--- src/rtl/vc_credit_tx.sv ---
`default_nettype none
// +----------------------------------------------------------------------------+
// | Module      : vc_credit_tx (plus package noc_params_pkg)                   |
// | Description : Credit-based link transmitter for a virtual-channel router   |
// |               output port. Keeps one credit counter and one allocation     |
// |               FSM (FREE/RESERVED/ACTIVE/DRAIN) per downstream VC, forwards |
// |               legal flits through one register stage and flags protocol    |
// |               violations on a sticky error output.                         |
// | Ports       : clk, rst (sync, active-high)                                 |
// |               data_i/valid_i/vc_i/ready_o  - flit input from crossbar      |
// |               data_o/valid_o/vc_o          - registered link output        |
// |               credit_valid_i/credit_vc_i   - credit return from downstream |
// |               vc_claim_i/vc_claim_id_i     - VC allocator claim            |
// |               credit_avail_o, vc_free_o    - per-VC status vectors         |
// |               error_o                      - sticky protocol error         |
// | Option      : VC_CREDIT_BYPASS_EN - a credit returned in the same cycle    |
// |               may be used immediately by a send on that VC.                |
// | Revision    : 1.0 - initial release                                        |
// +----------------------------------------------------------------------------+

package noc_params_pkg;
  localparam int VC_DEPTH = 4;
  localparam int VC_NUM   = 4;

  typedef enum logic [1:0] {
    HEAD     = 2'd0,
    BODY     = 2'd1,
    TAIL     = 2'd2,
    HEADTAIL = 2'd3
  } flit_label_t;

  typedef struct packed {
    flit_label_t flit_label;
    logic [31:0] data;
  } flit_t;
endpackage

module vc_credit_tx
  import noc_params_pkg::*;
#(
  parameter int BUFFER_SIZE = VC_DEPTH,
  parameter int N_VC        = VC_NUM,
  localparam int VC_SIZE    = $clog2(N_VC)
) (
  input  logic               clk,
  input  logic               rst,
  input  flit_t              data_i,
  input  logic               valid_i,
  input  logic [VC_SIZE-1:0] vc_i,
  output logic               ready_o,
  output flit_t              data_o,
  output logic               valid_o,
  output logic [VC_SIZE-1:0] vc_o,
  input  logic               credit_valid_i,
  input  logic [VC_SIZE-1:0] credit_vc_i,
  input  logic               vc_claim_i,
  input  logic [VC_SIZE-1:0] vc_claim_id_i,
  output logic [N_VC-1:0]    credit_avail_o,
  output logic [N_VC-1:0]    vc_free_o,
  output logic               error_o
);

  localparam int                c_cnt_w      = $clog2(BUFFER_SIZE + 1);
  localparam logic [c_cnt_w-1:0] c_credit_max = c_cnt_w'(BUFFER_SIZE);

  typedef enum logic [1:0] {
    S_FREE     = 2'd0,
    S_RESERVED = 2'd1,
    S_ACTIVE   = 2'd2,
    S_DRAIN    = 2'd3
  } vc_state_t;

  logic [N_VC-1:0][c_cnt_w-1:0] w_credit;
  logic [N_VC-1:0]              w_reserved;
  logic [N_VC-1:0]              w_active;
  logic [N_VC-1:0]              w_err_vc;

  flit_label_t w_lbl;
  logic        w_is_head;
  logic        w_legal;
  logic        w_accept;
  logic        w_send;
  logic        w_bad_flit;

  flit_t              r_data;
  logic               r_valid;
  logic [VC_SIZE-1:0] r_vc;
  logic               r_error;

`ifdef VC_CREDIT_BYPASS_EN
  // A credit arriving this cycle on the target VC covers a send from an empty counter.
  assign ready_o = (w_credit[vc_i] != '0) || (credit_valid_i && (credit_vc_i == vc_i));
`else
  assign ready_o = (w_credit[vc_i] != '0);
`endif

  // Heads must open a reserved VC; body/tail must continue an active packet.
  assign w_lbl      = data_i.flit_label;
  assign w_is_head  = (w_lbl == HEAD) || (w_lbl == HEADTAIL);
  assign w_legal    = w_is_head ? w_reserved[vc_i] : w_active[vc_i];
  assign w_accept   = valid_i && ready_o;
  assign w_send     = w_accept && w_legal;
  assign w_bad_flit = w_accept && !w_legal;

  for (genvar v = 0; v < N_VC; v++) begin : g_vc
    logic [c_cnt_w-1:0] r_credit;
    logic [c_cnt_w-1:0] w_credit_next;
    vc_state_t          r_state;
    vc_state_t          w_state_mid;
    vc_state_t          w_state_next;
    logic               w_dec;
    logic               w_inc;
    logic               w_claim;
    logic               w_cr_err;
    logic               w_claim_err;

    assign w_dec   = w_send && (vc_i == VC_SIZE'(v));
    assign w_inc   = credit_valid_i && (credit_vc_i == VC_SIZE'(v));
    assign w_claim = vc_claim_i && (vc_claim_id_i == VC_SIZE'(v));

    // Simultaneous send and return cancel; a net return onto a full counter overflows.
    always_comb begin
      w_credit_next = r_credit;
      w_cr_err      = 1'b0;
      if (w_inc && !w_dec) begin
        if (r_credit == c_credit_max) begin
          w_cr_err = 1'b1;
        end else begin
          w_credit_next = r_credit + c_cnt_w'(1);
        end
      end else if (w_dec && !w_inc) begin
        w_credit_next = r_credit - c_cnt_w'(1);
      end
    end

    // A VC leaves DRAIN on the same edge its counter becomes full again, so the
    // HEADTAIL/TAIL transition is resolved first and the drain check applied after.
    always_comb begin
      w_state_mid = r_state;
      w_claim_err = 1'b0;
      if (w_dec) begin
        case (r_state)
          S_RESERVED: w_state_mid = (w_lbl == HEADTAIL) ? S_DRAIN : S_ACTIVE;
          S_ACTIVE:   if (w_lbl == TAIL) w_state_mid = S_DRAIN;
          default:    w_state_mid = r_state;
        endcase
      end
      if (w_claim) begin
        if (r_state == S_FREE) begin
          w_state_mid = S_RESERVED;
        end else begin
          w_claim_err = 1'b1;
        end
      end
      w_state_next = w_state_mid;
      if ((w_state_mid == S_DRAIN) && (w_credit_next == c_credit_max)) begin
        w_state_next = S_FREE;
      end
    end

    always_ff @(posedge clk) begin
      if (rst) begin
        r_credit <= c_credit_max;
        r_state  <= S_FREE;
      end else begin
        r_credit <= w_credit_next;
        r_state  <= w_state_next;
      end
    end

    assign w_credit[v]       = r_credit;
    assign w_reserved[v]     = (r_state == S_RESERVED);
    assign w_active[v]       = (r_state == S_ACTIVE);
    assign w_err_vc[v]       = w_cr_err || w_claim_err;
    assign credit_avail_o[v] = (r_credit != '0);
    assign vc_free_o[v]      = (r_state == S_FREE);
  end

  // Link register: data/vc hold their last value when nothing is forwarded.
  always_ff @(posedge clk) begin
    if (rst) begin
      r_data  <= '0;
      r_valid <= 1'b0;
      r_vc    <= '0;
      r_error <= 1'b0;
    end else begin
      r_valid <= w_send;
      if (w_send) begin
        r_data <= data_i;
        r_vc   <= vc_i;
      end
      r_error <= r_error || w_bad_flit || (|w_err_vc);
    end
  end

  assign data_o  = r_data;
  assign valid_o = r_valid;
  assign vc_o    = r_vc;
  assign error_o = r_error;

endmodule

`default_nettype wire
--- config.mk ---
export PLATFORM = ihp-sg13g2
export DESIGN_NAME = vc_credit_tx
export DESIGN_NICKNAME = d
export VERILOG_FILES = /design/src/rtl/vc_credit_tx.sv
export SDC_FILE = /design/constraint.sdc
export NUM_CORES = 1
export LEC_CHECK = 0
export BUFFER_PORTS_ARGS = -buffer_cell sg13g2_buf_2
export CORE_UTILIZATION = 35
export DETAILED_ROUTE_END_ITERATION = 7
export GPL_ROUTABILITY_DRIVEN = 0
export GPL_TIMING_DRIVEN = 1
export PLACE_DENSITY = 0.52
export SYNTH_ARGS = -nofsm -noshare
export SYNTH_HDL_FRONTEND = slang
export SYNTH_SLANG_ARGS = --single-unit
--- constraint.sdc ---
create_clock -name clk -period 1.5 [get_ports clk]
set_input_delay 0.075 -clock clk [delete_from_list [all_inputs] [get_ports clk]]
set_output_delay 0.075 -clock clk [all_outputs]
set_load 0.03 [all_outputs]
# After elaboration in Yosys (flattened, before gate mapping)
# Index checks and enable logic that the tools add are counted.
# word_totals
reg_bits	58
latch_bits	0
ram_bits	0
mem_bits_ro	0
inputBits	45
word_cells	170
n_memories	0
# op_classes
addsub	8
mul	0
div	0
magnitude_cmp	1
n_eq_ne	31
shifts	0
mux	56
n_bitwise	0
n_reduce_logical	61
# ops
cell	n
2-to-1 mux 3 bit	13
equality test 2 bit (second input constant)	16
2-to-1 mux 2 bit	16
logical AND 1 bit	27
equality test 3 bit (second input constant)	8
2-to-1 mux 1 bit	20
logical NOT 2 bit	8
one-hot mux 2 bit (2 select lines)	4
nonzero test 3 bit	5
equality test 2 x 1 -> 1 bit (second input constant)	7
adder 3 x 1 -> 3 bit (second input constant)	4
subtractor 3 x 1 -> 3 bit (second input constant)	4
logical NOT 1 bit	9
OR reduction 2 bit	4
logical OR 1 bit	7
binary-select mux 3 bit (select 2 bit)	1
binary-select mux 1 bit (select 2 bit)	2
OR reduction 4 bit	1
less-than comparator 2 x 3 -> 1 bit (second input constant)	1

# Longest topological paths before layout
# Gate-level depths: netlist (run 1).
# logic_depth
word_depth	12
depth_mapped	10
ltp_nobuf	7

# Least setup slack after synthesis (run 1)
# OpenSTA, ideal clock, no wires.
# synth_path
path_kind	register to register
start	reg g_vc[0].r_credit[0]
end	reg g_vc[3].r_state[1]
arrival_time_ps	1393
setup_slack_ps	-32
path_stages_with_launch	10
synth_period_minus_slack_ps	1532
cell_sequence	dfrbpq_1 buf_4 nor3_1 inv_1 mux4_1 and2_1 nand2b_1 buf_4 o21ai_1 a221oi_1
# synth_via
elab_chain_len	12
word_cells_on_any_way	18
classes_between	eq/ne: 2; mux: 7; reduce/logical: 9
# synth_lines
element	line_no	rtl
from (decl)	106	logic [c_cnt_w-1:0] r_credit;
from (signal assigned)	163	r_credit <= c_credit_max;
from (signal assigned)	166	r_credit <= w_credit_next;
binary-select mux 3 bit (select 2 bit) (*)	94	assign ready_o = (w_credit[vc_i] != '0);
2-to-1 mux 3 bit (implied by the code) (*)	94	
nonzero test 3 bit (*)	94	
named net ready_o	50	output logic ready_o,
logical AND 1 bit (*)	101	assign w_accept = valid_i && ready_o;
logical AND 1 bit (*)	102	assign w_send = w_accept && w_legal;
logical AND 1 bit (*)	117	assign w_dec = w_send && (vc_i == VC_SIZE'(v));
2-to-1 mux 2 bit, or another cell as far along	141	if (w_dec) begin
2-to-1 mux 2 bit, or another cell as far along	149	if (r_state == S_FREE) begin
2-to-1 mux 2 bit or 2-to-1 mux 3 bit (tied branches)	148, 125	
equality test 2 bit or equality test 3 bit (tied branches)	156	if ((w_state_mid == S_DRAIN) && (w_credit_next == c_credit_max)) begin
logical AND 1 bit	156	
OR reduction 2 bit (no line)	-	
to (signal assigned)	167	r_state <= w_state_next;
to (decl)	108	vc_state_t r_state;
# The timed path passes the listed nets; every way through them passes the cells marked *. The select of a mux whose other input is x is not followed.
# A chain may end at the register's enable or synchronous reset.

# Final worst setup path (run 1)
# layout_path
start	reg g_vc[1].r_state[1]
end	reg g_vc[0].r_credit[1]
# layout_via
elab_chain_len	9
word_cells_on_any_way	14
classes_between	eq/ne: 2; mux: 7; reduce/logical: 5
# layout_lines
element	line_no	rtl
from (decl)	108	
from (signal assigned)	167	
equality test 2 bit or equality test 2 x 1 -> 1 bit (tied branches)	173, 172	
binary-select mux 1 bit (select 2 bit)	100	assign w_legal = w_is_head ? w_reserved[vc_i] : w_active[vc_i];
2-to-1 mux 1 bit (implied by the code)	100	
2-to-1 mux 1 bit (*)	100	
logical AND 1 bit (*)	102	
logical AND 1 bit (*)	117	
logical AND 1 bit or logical NOT 1 bit (tied branches)	131, 125	
2-to-1 mux 3 bit or logical AND 1 bit (tied branches)	131, 125	
2-to-1 mux 3 bit (*)	125	if (w_inc && !w_dec) begin
# Every way passes the cells marked *; elsewhere a longest branch is shown, timed or not. The select of a mux whose other input is x is not followed.

==> results summary, run 1 <==
The multiplexer share of the synthesized area is 5.51%. The total power draw came out at 3910 uW. The average instance area after synthesis came out at 15.6 um2. The shortest clock period the worst path allows after layout came out at 1.40 ns.

The total global routing track utilization is 7.00%. The clock insertion delay at the later pin of the skew report came out at 0.33 ns. The setup slack of the worst register-to-register path came out at 0.10 ns. The sequential fraction of the synthesis area came out at 46.6%.

The flow inserted 0 tap cells. The netlist area before placement came out at 0.00610 mm2. The total via count after detailed routing came out at 3,284. The detail route stage leaves a number of antenna-violating nets equal to 0.

The maximum clock path buffer count is 2. The area of combinational cells with multiple inputs came out at 0.00298 mm2. The post-synthesis compound-gate area fraction came out at 12.4%. The checks that failed: max-fanout violations. The transition time at the pin with the least slew margin is 0.246 ns. The number of warning messages in the yosys log came out at 1. The max-cap violation count is 0. The highest net fanout along the worst path came out at 6.

Derived from the worst setup path, the maximum achievable clock frequency is 715 MHz. The horizontal die dimension is 167 um. The final HPWL from detailed placement came out at 10,900 um.

The number of iterations in the first detailed-routing pass came out at 4. The number of max-fanout violations in the final report is 1. The number of buffers inserted during clock tree synthesis is 17. In the layout the commonest cells are sg13g2_buf_2 (98), sg13g2_nand2_1 (91), sg13g2_tiehi (58).

Setup repair after global routing could not meet its margin everywhere. Measured against its own limit, the worst slew margin works out to 90.2%. The aggregate global routing overflow is 0. The utilization after layout is 50.9%. The signal arrival time at the worst endpoint is 1.61 ns.

After synthesis, the netlist uses 34 different library cells. The critical path is of the flop to flop type. The flow ran to the end, but the final reports show violations.

The final setup violation count came out at 0. Wires add up to 14,000 um. The count of antenna diodes in the layout came out at 0. The total count of hold-check failures in the final report came out at 0. Power spread over the standard cell area amounts to 455 mW/mm2. The area overhead of the layout relative to synthesis came out at 41.2%. Port buffering added 91 buffers. The capturing point of the worst reg2reg path is g_vc[0].r_credit[1]. For this block, the initial DRC count from the detailed router was 145.

After layout, the worst path uses 93.3% of the clock period. The combined flip-flop and latch cell area is 0.00285 mm2. The most common library cell in the layout ignoring fill and taps is sg13g2_buf_2. The post-synthesis instance total is 392. The worst hold path begins at vc_i[1]. The level count of the clock H-tree came out at 4. The number of placed I/O pins is 92. The top flip-flop cell by instance count after synthesis is sg13g2_dfrbpq_1. The cell sitting at the root of the clock tree is a sg13g2_buf_4. The number of rows created at floorplan came out at 34. The endpoint type of the worst setup path is a flop. The final max-slew violation count came out at 0. The simple-gate share of the synthesized area came out at 29.1%. The via count normalized by instance count is 5.22. After synthesis, the largest family of logic cells by area is simple AND/OR/NAND/NOR gates.

The CTS tree is done. The core area came out at 0.0169 mm2. The height of the chip came out at 167 um. The startpoint of the most critical register-to-register path is g_vc[1].r_state[1]. Entering global routing, the biggest net connects 17 pins. The maximum VDD drop is 27.7 mV. The initial cell density of the core came out at 36.1%. The filler cells instantiated in the layout total 997. For this design, the sink count on the clock tree is 58.

The final setup skew came out at 0.00576 ns. The global-route wire length before repair came out at 22,600 um. The leakage power of the design came out at 0.569 uW.

The total number of nets in the final design is 670. The synthesized design contains 58 register bits. The instance count after placement with tap cells included is 564. The data required time at the worst endpoint is 1.71 ns. The startpoint type of the worst setup path is a flop. The clock edge transition at the registers on the reported setup and hold paths came out at 0.03 ns.

The end point of the most critical hold path is vc_o[1]. The path class of the tightest hold or removal check is input pin to flop. The depth of the worst register-to-register path came out at 6. The routed length per placed instance is 22.3 um.

The residual DRC count came out at 0. The xor/xnor share of the synthesized area is 1.67%. The die area came out at 0.0279 mm2. The worst hold path was traced through 3 stages. The number of cells in the finished layout apart from fillers is 629. The share of layout cells above drive strength 1 came out at 21.6%. The initial antenna violation count is 0. The via count of the first global-routing pass was 3,457.
cells in the mapped netlist, types with 8 or more instances:
library cell	n	area, um2
sg13g2_nand3_1	13	118
sg13g2_nand2_1	92	668
sg13g2_nor2_1	22	160
sg13g2_a21oi_1	47	426
sg13g2_and2_1	8	72.6
sg13g2_mux2_1	9	163
sg13g2_a221oi_1	8	116
sg13g2_dfrbpq_1	58	2840
sg13g2_buf_1	10	72.6
sg13g2_inv_1	8	43.5
sg13g2_nand2b_1	19	172
sg13g2_nand4_1	8	87.1
sg13g2_nor2b_1	16	145
sg13g2_o21ai_1	12	109
critical path, stage by stage (launching register included):
cell and delay [ns]:
sg13g2_dfrbpq_1 0.20, sg13g2_nand2b_1 0.11, sg13g2_mux4_1 0.28, sg13g2_nor4_2 0.22, sg13g2_nor2_1 0.18, sg13g2_mux2_1 0.17, sg13g2_mux2_1 0.13
layer usage:
| metal | part of all wire, % | wire, um | track usage (%) |
|---|---|---|---|
| Metal2 | 55 | 7720 | 18.3 |
| Metal5 | 0 | 0 | 0 |
| Metal4 | 1.4 | 199 | 0 |
| Metal3 | 44 | 6120 | 10.6 |
how the worst max path moves through the flow:
stage | start | end | slack (ns) | depth (start not counted)
floorplan | g_vc[0].r_credit[0] | g_vc[3].r_state[1] | 0.01 | 9
global placement | data_i[33] | g_vc[3].r_state[1] | -0.01 | 9
detailed placement | data_i[33] | g_vc[3].r_state[1] | 0.03 | 9
CTS | g_vc[1].r_credit[1] | data_o[25] | 0.02 | 8
global route | g_vc[0].r_credit[1] | data_o[15] | -0.02 | 10
finish | g_vc[1].r_state[1] | g_vc[0].r_credit[1] | 0.10 | 6
power breakdown:
part           internal (uW)  switching, uW
Sequential              2140           21.5
Combinational            222            232
Clock                    814            482
flip-flops by register name (all words and copies together) (netlist names):
signal         count
data_o            34
vc_o               2
valid_o            1
g_vc.r_credit     12
g_vc.r_state       8
error_o            1
cells by family (layout without fill, tap and decap cells):
logic type             after synthesis  count (layout)
AO/OA/AOI/OAI                       76              76
other                                1              58
AND/OR/NAND/NOR                    206             206
XOR/XNOR                             7               7
multiplexers                        14              14
flip-flops                          58              58
buffers and inverters               30             210
per-stage QoR:
step                hold slack (ns)  worst slack, ns  instance area (um2)  setup TNS (ns)
finish                       0.0105            0.101                 8610               0
global route                 0.0220          -0.0176                 8610          -0.100
CTS                         0.00229           0.0159                 8520               0
detailed placement            0.249           0.0302                 7520               0
global placement              0.244          -0.0117                 7520         -0.0117
floorplan                     0.181          0.00959                 6510               0
final cells by class:
cell class	instances	area share [%]
Multi-Input combinational cell	303	34.6
Sequential cell	58	33.1
Timing Repair Buffer	179	21.9
Tie cell	58	4.89
Clock buffer	17	4.55
Inverter	8	0.527
Clock inverter	6	0.379
repair_timing:
item / 4_1_cts / 5_1_grt
endpoints found under the hold margin: 36 / 0
setup endpoints to repair: 0 / 35
gates resized for setup: 0 / 12
hold buffers: 35 / 0
setup buffers: 0 / 7
Power figures use the tool's default switching activity.
==> run 2, diff against run 1 <==
--- a/config.mk
+++ b/config.mk
@@ -6,11 +6,11 @@
 export NUM_CORES = 1
 export LEC_CHECK = 0
 export BUFFER_PORTS_ARGS = -buffer_cell sg13g2_buf_2
+export CORE_ASPECT_RATIO = 1.25
 export CORE_UTILIZATION = 35
 export DETAILED_ROUTE_END_ITERATION = 7
 export GPL_ROUTABILITY_DRIVEN = 0
 export GPL_TIMING_DRIVEN = 1
-export PLACE_DENSITY = 0.52
 export SYNTH_ARGS = -nofsm -noshare
 export SYNTH_HDL_FRONTEND = slang
 export SYNTH_SLANG_ARGS = --single-unit
==> run 2 against run 1 <==
The run still ends with max-fanout violations unresolved; sequential share of layout area fell by 1.0 points; critical path type unchanged; total power rose by 23%; routed wire length rose by 2.6%; critical endpoint unchanged; register-to-register slack barely moved; flip-flop and latch count did not move; clock power rose by 71%; hold slack improved by 0.0041 ns; highest routed layer unchanged; clock skew fell by 0.0011 ns; non-clock buffer count fell by 7; sequential power barely moved; combinational power fell by 2%.
==> results summary, run 2 (synthesized netlist as in run 1, its figures left out) <==
The run finished, with violations left. The final reports fail on max-fanout violations. The instance count after placement with tap cells included came to 562 (-0.35%). The amount of wire on Metal4 after detailed routing came out at 214 um (+7.5%). The initial cell density of the core came to 36.1% (about the same). In the layout the commonest cells are sg13g2_buf_2 (96), sg13g2_nand2_1 (91), sg13g2_tiehi (58). The shortest clock period the worst path allows after layout came to 1.40 ns (+0.00541 ns).

The wire length reported by the detailed router came out at 14,400 um (+2.6%). The aggregate global routing overflow is 0 (unchanged). The maximum VDD drop came to 13.5 mV (-51%).

The maximum clock path buffer count came out at 2 (unchanged). The most numerous cell type found on the critical path is sg13g2_mux2_1. TritonCTS built the clock tree. The worst hold margin is 0.0147 ns (+0.00410 ns).

The final setup violation count was 0 (unchanged). The die area came to 0.0279 mm2 (+0.20%). The max-cap violation count is 0 (unchanged). The initial antenna violation count is 0 (unchanged). The startpoint type of the worst setup path is a flop. The number of rows created at floorplan came out at 38 (+12%). The setup slack of the worst register-to-register path is 0.1 ns (about the same).

The number of buffers inserted during clock tree synthesis came out at 17 (unchanged). STA classifies the critical path endpoint as a flop. The via count of the first global-routing pass came out at 3,432 (-0.72%). The maximum single-stage delay on the critical path came out at 0.22 ns (-0.06 ns). The final HPWL from detailed placement is 11,000 um (+0.81%). The count of antenna diodes in the layout came out at 0 (unchanged). The share of layout cells above drive strength 1 is 21.2% (-0.40 points). The leakage power of the design came out at 0.566 uW (-0.68%). The residual DRC count is 0 (unchanged).

The total power draw came out at 4830 uW (+23%). Setup repair after global routing left no endpoint under its margin. The maximum clock rate came out at 712 MHz (-0.38%).

The final setup skew came out at 0.00466 ns (-0.00110 ns). The clock insertion delay at the later pin of the skew report was 0.29 ns (-0.04 ns). The maximum number of pins on one net before global-route repair came out at 17 (unchanged). The remaining antenna violation count is 0 (unchanged). The number of max-fanout violations in the final report is 1 (unchanged). The number of placed I/O pins was 92 (unchanged).

The core area is 0.0169 mm2 (about the same). The remaining max-slew budget at the tightest pin is 90.1% (-0.099 points). Compared with the post-synthesis result, the final layout area differs by 45.5%. The slowest stage of the critical path belongs to the cell sg13g2_mux4_1. The level count of the clock H-tree came out at 4 (unchanged). The total global routing track utilization came out at 7.37% (+0.37 points).

The final max-slew violation count is 0 (unchanged). The tapcell count came to 0 (unchanged). The height of the chip was 183 um (+9.3%).

The data required time at the worst endpoint came to 1.67 ns (-0.04 ns). The total number of nets in the final design came to 663 (-1.0%). The global-route wire length before repair came out at 23,000 um (+2.1%). The number of iterations in the first detailed-routing pass is 4 (unchanged). Traced cell by cell, the critical path runs through nand2b_1, mux4_1, buf_4, or4_1, nor2_1, mux2_1, mux2_1. The highest net fanout along the worst path came out at 5 (-1). The via count normalized by instance count is 5.37 (+2.8%). The horizontal die dimension came to 153 um (-8.3%).

The total via count after detailed routing is 3,338 (+1.6%). The part of the cycle the worst path needs came out at 93.7% (+0.36 points). The tightest min-delay check is of the input pin to flop type. The library cell used most frequently in the layout, excluding fill and tap cells, is sg13g2_buf_2. The Metal2 wire length came out at 7820 um (+1.3%). The total power divided by cell area is 545 mW/mm2 (+20%). By startpoint and endpoint, the worst setup path is classified as flop to flop. The total Metal3 wirelength after detailed routing came out at 6380 um (+4.1%). The number of cells in the finished layout apart from fillers is 622 (-1.1%). The clock edge transition at the registers on the reported setup and hold paths was 0.03 ns (about the same).

The signal arrival time at the worst endpoint came out at 1.58 ns (-0.03 ns). The number of clock sinks is 58 (unchanged). The final total negative setup slack came out at 0 ns (unchanged). The flip-flop count of the largest register, all copies and words added was 34 (unchanged). The number of I/O port buffers is 91 (unchanged). CTS placed an instance of sg13g2_buf_8 at the clock tree root. The number of DRC markers in iteration 0 came out at 203 (+40%).

The total count of hold-check failures in the final report is 0 (unchanged). The routed length per placed instance is 23.2 um (+3.8%). The transition time at the pin with the least slew margin came out at 0.248 ns (+0.00249 ns).
run 2: cell count changes in the layout (fill, tap and decap cells not counted), moves of 2 or more:
cell	delta
sg13g2_buf_2	-2
sg13g2_buf_1	-3
sg13g2_buf_8	-18
sg13g2_buf_16	+16
sg13g2_dlygate4sd3_1	-2
sg13g2_dfrbpq_2	-2
sg13g2_dfrbpq_1	+2
run 2: path summary, 6_finish.rpt:
kind / from / to / cells past startpoint
worst max-delay path: g_vc[1].r_state[1] / g_vc[0].r_credit[1] / 7
worst min-delay path: vc_i[1] / vc_o[1] / 3
worst max register to register: g_vc[1].r_state[1] / g_vc[0].r_credit[1] / 7
worst min register to register: data_o[10] / data_o[10] / 2
run 2: through the flow:
stage / instance area [um2] / util, % / setup WS (ns)
finish: 8870 / 52.5 / 0.0952
detailed placement: 7470 / 44.2 / -0.0211
global placement: 7470 / 44.2 / 0.0402
global route: 8870 / 52.5 / 0.00495
floorplan: 6510 / - / 0.00959
CTS: 8810 / 52.2 / 0.00306
run 2: timing repair:
action	4_1_cts	5_1_grt
setup endpoints to repair	29	40
hold buffers	34	0
setup buffers	0	4
endpoints found under the hold margin	34	0
pin swaps	0	3
gates resized for setup	1	11
run 2: worst max-delay path, delay by kind of cell (launching register included):
| family | cells | cell delay (ns) |
|---|---|---|
| simple gates | 3 | 0.45 |
| buf+inv | 1 | 0.09 |
| flops | 1 | 0.21 |
| mux | 3 | 0.53 |
run 2: report_power, final:
group,switching (uW),internal (uW),total (uW)
clock network,617,1600,2220
logic,231,213,444
registers,21.7,2140,2170
total,869,3960,4830
run 2: metal layers:
metal   vias to the layer above  share of wire [%]  global-route usage [%]
Metal1                     1803                  -                       -
Metal2                     1484                 54                    19.0
Metal3                       51                 44                    11.3
Metal4                        0                1.5                  0.0982
Metal5                        -                  0                       0
run 2: layout make-up:
cell class                      instances  area [um2]
Fill cell                             955        8020
Multi-Input combinational cell        303        2980
Sequential cell                        58        2850
Timing Repair Buffer                  172        1790
Clock buffer                           17         749
Tie cell                               58         421
Inverter                                8        45.4
Clock inverter                          6        32.7
==> run 3, diff against run 2 <==
==> constraint.sdc (replaced) <==
create_clock -name clk -period 1.8 [get_ports clk]
set_input_delay 0.09 -clock clk [delete_from_list [all_inputs] [get_ports clk]]
set_output_delay 0.09 -clock clk [all_outputs]
set_load 0.03 [all_outputs]
==> run 3 against run 2 <==
Routed wire length down 4.2%; clock power down 17%; global-route usage down 0.56 points; highest routed layer unchanged; largest power group unchanged; non-clock buffer count down 19; the flow still finishes with violations (max-fanout violations).
==> results summary, run 3 (synthesized netlist as in run 1, its figures left out) <==
The run finished, with violations left. The checks that failed: max-fanout violations. The area growth from synthesis to layout is 42.4%. The maximum single-stage delay on the critical path came to 0.36 ns (+0.14 ns). The routed length per placed instance came to 22.9 um (-1.2%). The critical path is of the input pin to flop type. The worst-case setup slack after placement is 0.153 ns (+0.174 ns).

The clock insertion delay at the later pin of the skew report is 0.30 ns (about the same). The highest net fanout along the worst path came out at 8 (+3). The cell area after placement was 0.00732 mm2 (-2.0%).

In this design, the largest share of critical-path delay is due to buffers and inverters. The wire length reported by the detailed router came out at 13,800 um (-4.2%). The number of placed I/O pins came to 92 (unchanged). The Metal2 wire length is 7460 um (-4.6%).

The worst setup path is captured at a flop. The internal power came out at 3290 uW (-17%). The level count of the clock H-tree came out at 4 (unchanged). The via count normalized by instance count came to 5.39 (+0.46%). The number of max-fanout violations in the final report is 1 (unchanged).

The remaining antenna violation count came out at 0 (unchanged). The layout filler cell count came to 951 (-0.42%). The most numerous cell type found on the critical path is sg13g2_buf_2. The max-cap violation count is 0 (unchanged). The maximum clock rate is 603 MHz. The via count of the first global-routing pass came out at 3,269 (-4.7%).

The signal on the critical path passes through dlygate4sd3_1, buf_2, xnor2_1, mux4_1, mux2_1, nand2b_1, buf_4, buf_2, nand2_1, a21oi_1. The library cells used most frequently in the layout, excluding fill and tap cells, are sg13g2_buf_2 (93), sg13g2_nand2_1 (92), sg13g2_dfrbpq_1 (58), sg13g2_tiehi (58), sg13g2_a21oi_1 (47). The transition time at the pin with the least slew margin was 0.300 ns (+0.0521 ns). The worst setup path is launched from an input pin.

After layout, the minimum clock period comes to 1.66 ns. The number of buffers inserted during clock tree synthesis came to 17 (unchanged). The sequential cell fraction of total power is 45.2% (+0.4 points).

The die area is 0.0279 mm2 (unchanged). CTS placed an instance of sg13g2_buf_8 at the clock tree root. The core area is 0.0169 mm2 (unchanged).

The residual DRC count is 0 (unchanged). The data required time at the worst endpoint is 1.97 ns (+0.30 ns). The combinational share of power is 8.9% (-0.3 points). The flip-flop count of the largest register, all copies and words added came to 34 (unchanged).

The maximum number of pins on one net before global-route repair is 17 (unchanged). The remaining max-slew budget at the tightest pin is 88.0% (-2.1 points). The classification of the worst-slack hold path is input pin to flop. The signal arrival time at the worst endpoint came to 1.83 ns (+0.25 ns). The total Metal3 wirelength after detailed routing came out at 6150 um (-3.6%). The number of clock sinks came out at 58 (unchanged).

The switching fraction of total power came out at 17.6% (-0.41 points). The initial antenna violation count came out at 0 (unchanged). The share of power burned in the clock network is 45.9% (about the same). The clock edge transition at the registers on the reported setup and hold paths came out at 0.03 ns (about the same).

The leakage power of the design was 0.574 uW (+1.5%). The amount of wire on Metal4 after detailed routing was 196 um (-8.4%). The worst hold margin came out at 0.0458 ns (+0.0312 ns). The final max-slew violation count is 0 (unchanged). The total global routing track utilization is 6.81% (-0.56 points). The maximum clock path buffer count is 2 (unchanged). Setup repair after global routing left no endpoint under its margin.

The share of layout cells above drive strength 1 came to 19.4% (-1.8 points). The final worst setup slack was 0.141 ns (+0.0460 ns). The final setup skew came to 0.0140 ns (+0.00931 ns). The global-route wire length before repair came to 21,500 um (-6.8%). The total power divided by cell area was 460 mW/mm2 (-16%).

The library cell used most frequently in the layout, excluding fill and tap cells, is sg13g2_buf_2. The area of all placed cells without fillers came to 0.00868 mm2 (-2.1%). The number of I/O port buffers is 91 (unchanged). The final total negative setup slack came to 0 ns (unchanged). The number of DRC markers in iteration 0 is 124 (-39%). The number of rows created at floorplan came out at 38 (unchanged). The number of iterations in the first detailed-routing pass came out at 4 (unchanged). On the critical path, the stage with the largest delay is an instance of sg13g2_dlygate4sd3_1. The total count of hold-check failures in the final report is 0 (unchanged). TritonCTS built the clock tree. The height of the chip came out at 183 um (unchanged). The part of the cycle the worst path needs is 92.2%. The horizontal die dimension came out at 153 um (unchanged). The total number of nets in the final design was 644 (-2.9%).

The final HPWL from detailed placement came out at 10,400 um (-5.1%). The tapcell count came out at 0 (unchanged). The total via count after detailed routing is 3,251 (-2.6%). The maximum VDD drop is 9.38 mV (-31%).

The net switching power came out at 703 uW (-19%). The total power draw is 4000 uW (-17%). The final setup violation count is 0 (unchanged). The initial cell density of the core came out at 36.1% (unchanged). The buffers plus inverters on the worst setup path is 4 (+3).

The count of antenna diodes in the layout is 0 (unchanged). The aggregate global routing overflow is 0 (unchanged).
## run 3: cell count changes in the layout (fill, tap and decap cells not counted), moves of 2 or more
| cell | previous run | this run |
|---|---|---|
| sg13g2_buf_4 | 6 | 1 |
| sg13g2_dfrbpq_1 | 55 | 58 |
| sg13g2_buf_2 | 96 | 93 |
| sg13g2_dfrbpq_2 | 3 | 0 |
| sg13g2_dlygate4sd3_1 | 33 | 35 |
| sg13g2_buf_1 | 35 | 23 |
## run 3: final timing paths
path / startpoint / to / slack [ns] / cells past startpoint
worst max register to register: g_vc[0].r_credit[1] / data_o[6] / 0.28 / 9
worst max-delay path: data_i[33] / data_o[6] / 0.14 / 10
worst min register to register: data_o[26] / data_o[26] / 0.30 / 2
worst min-delay path: vc_i[1] / vc_o[1] / 0.05 / 3
## run 3: metrics by stage
stage / util [%] / instances
global placement: 43.4 / 545
CTS: 51.4 / 603
detailed placement: 43.4 / 545
floorplan: - / 449
global route: 51.4 / 603
finish: 51.4 / 603
## run 3: power by group through the flow
stage          logic (uW)  registers (uW)  clock network, uW
3_3_place_gp          302            1820                  0
4_1_cts               353            1810               1860
5_1_grt               389            1810               1920
3_5_place_dp          305            1820                  0
2_1_floorplan         182            1830                  0
6_report              355            1810               1840
## run 3: timing repair
item	4_1_cts	5_1_grt
hold buffers	35	0
hold endpoints to repair	35	0
setup endpoints to repair	0	2
setup buffers	0	0
resized for setup	0	1
## run 3: worst min-delay path, cell delays in order
cell            delay, ns
sg13g2_buf_2         0.11
sg13g2_nand2_1       0.05
sg13g2_a21oi_1       0.05
## run 3: routing by layer
metal,part of all wire [%],vias up,track usage (%)
Metal4,1.4,0,0
Metal5,0,-,0
Metal1,-,1763,-
Metal3,45,54,10.6
Metal2,54,1434,17.5
## run 3: final cells by class
| class | instances | area (um2) | share of cell area (%) |
|---|---|---|---|
| multi-input cells | 303 | 2980 | 34.3 |
| flip-flops and latches | 58 | 2840 | 32.7 |
| repair buffers | 153 | 1620 | 18.7 |
| clock buffers | 17 | 749 | 8.63 |
| tie cells | 58 | 421 | 4.85 |
| inverters | 8 | 43.5 | 0.501 |
| clock inverters | 6 | 32.7 | 0.376 |
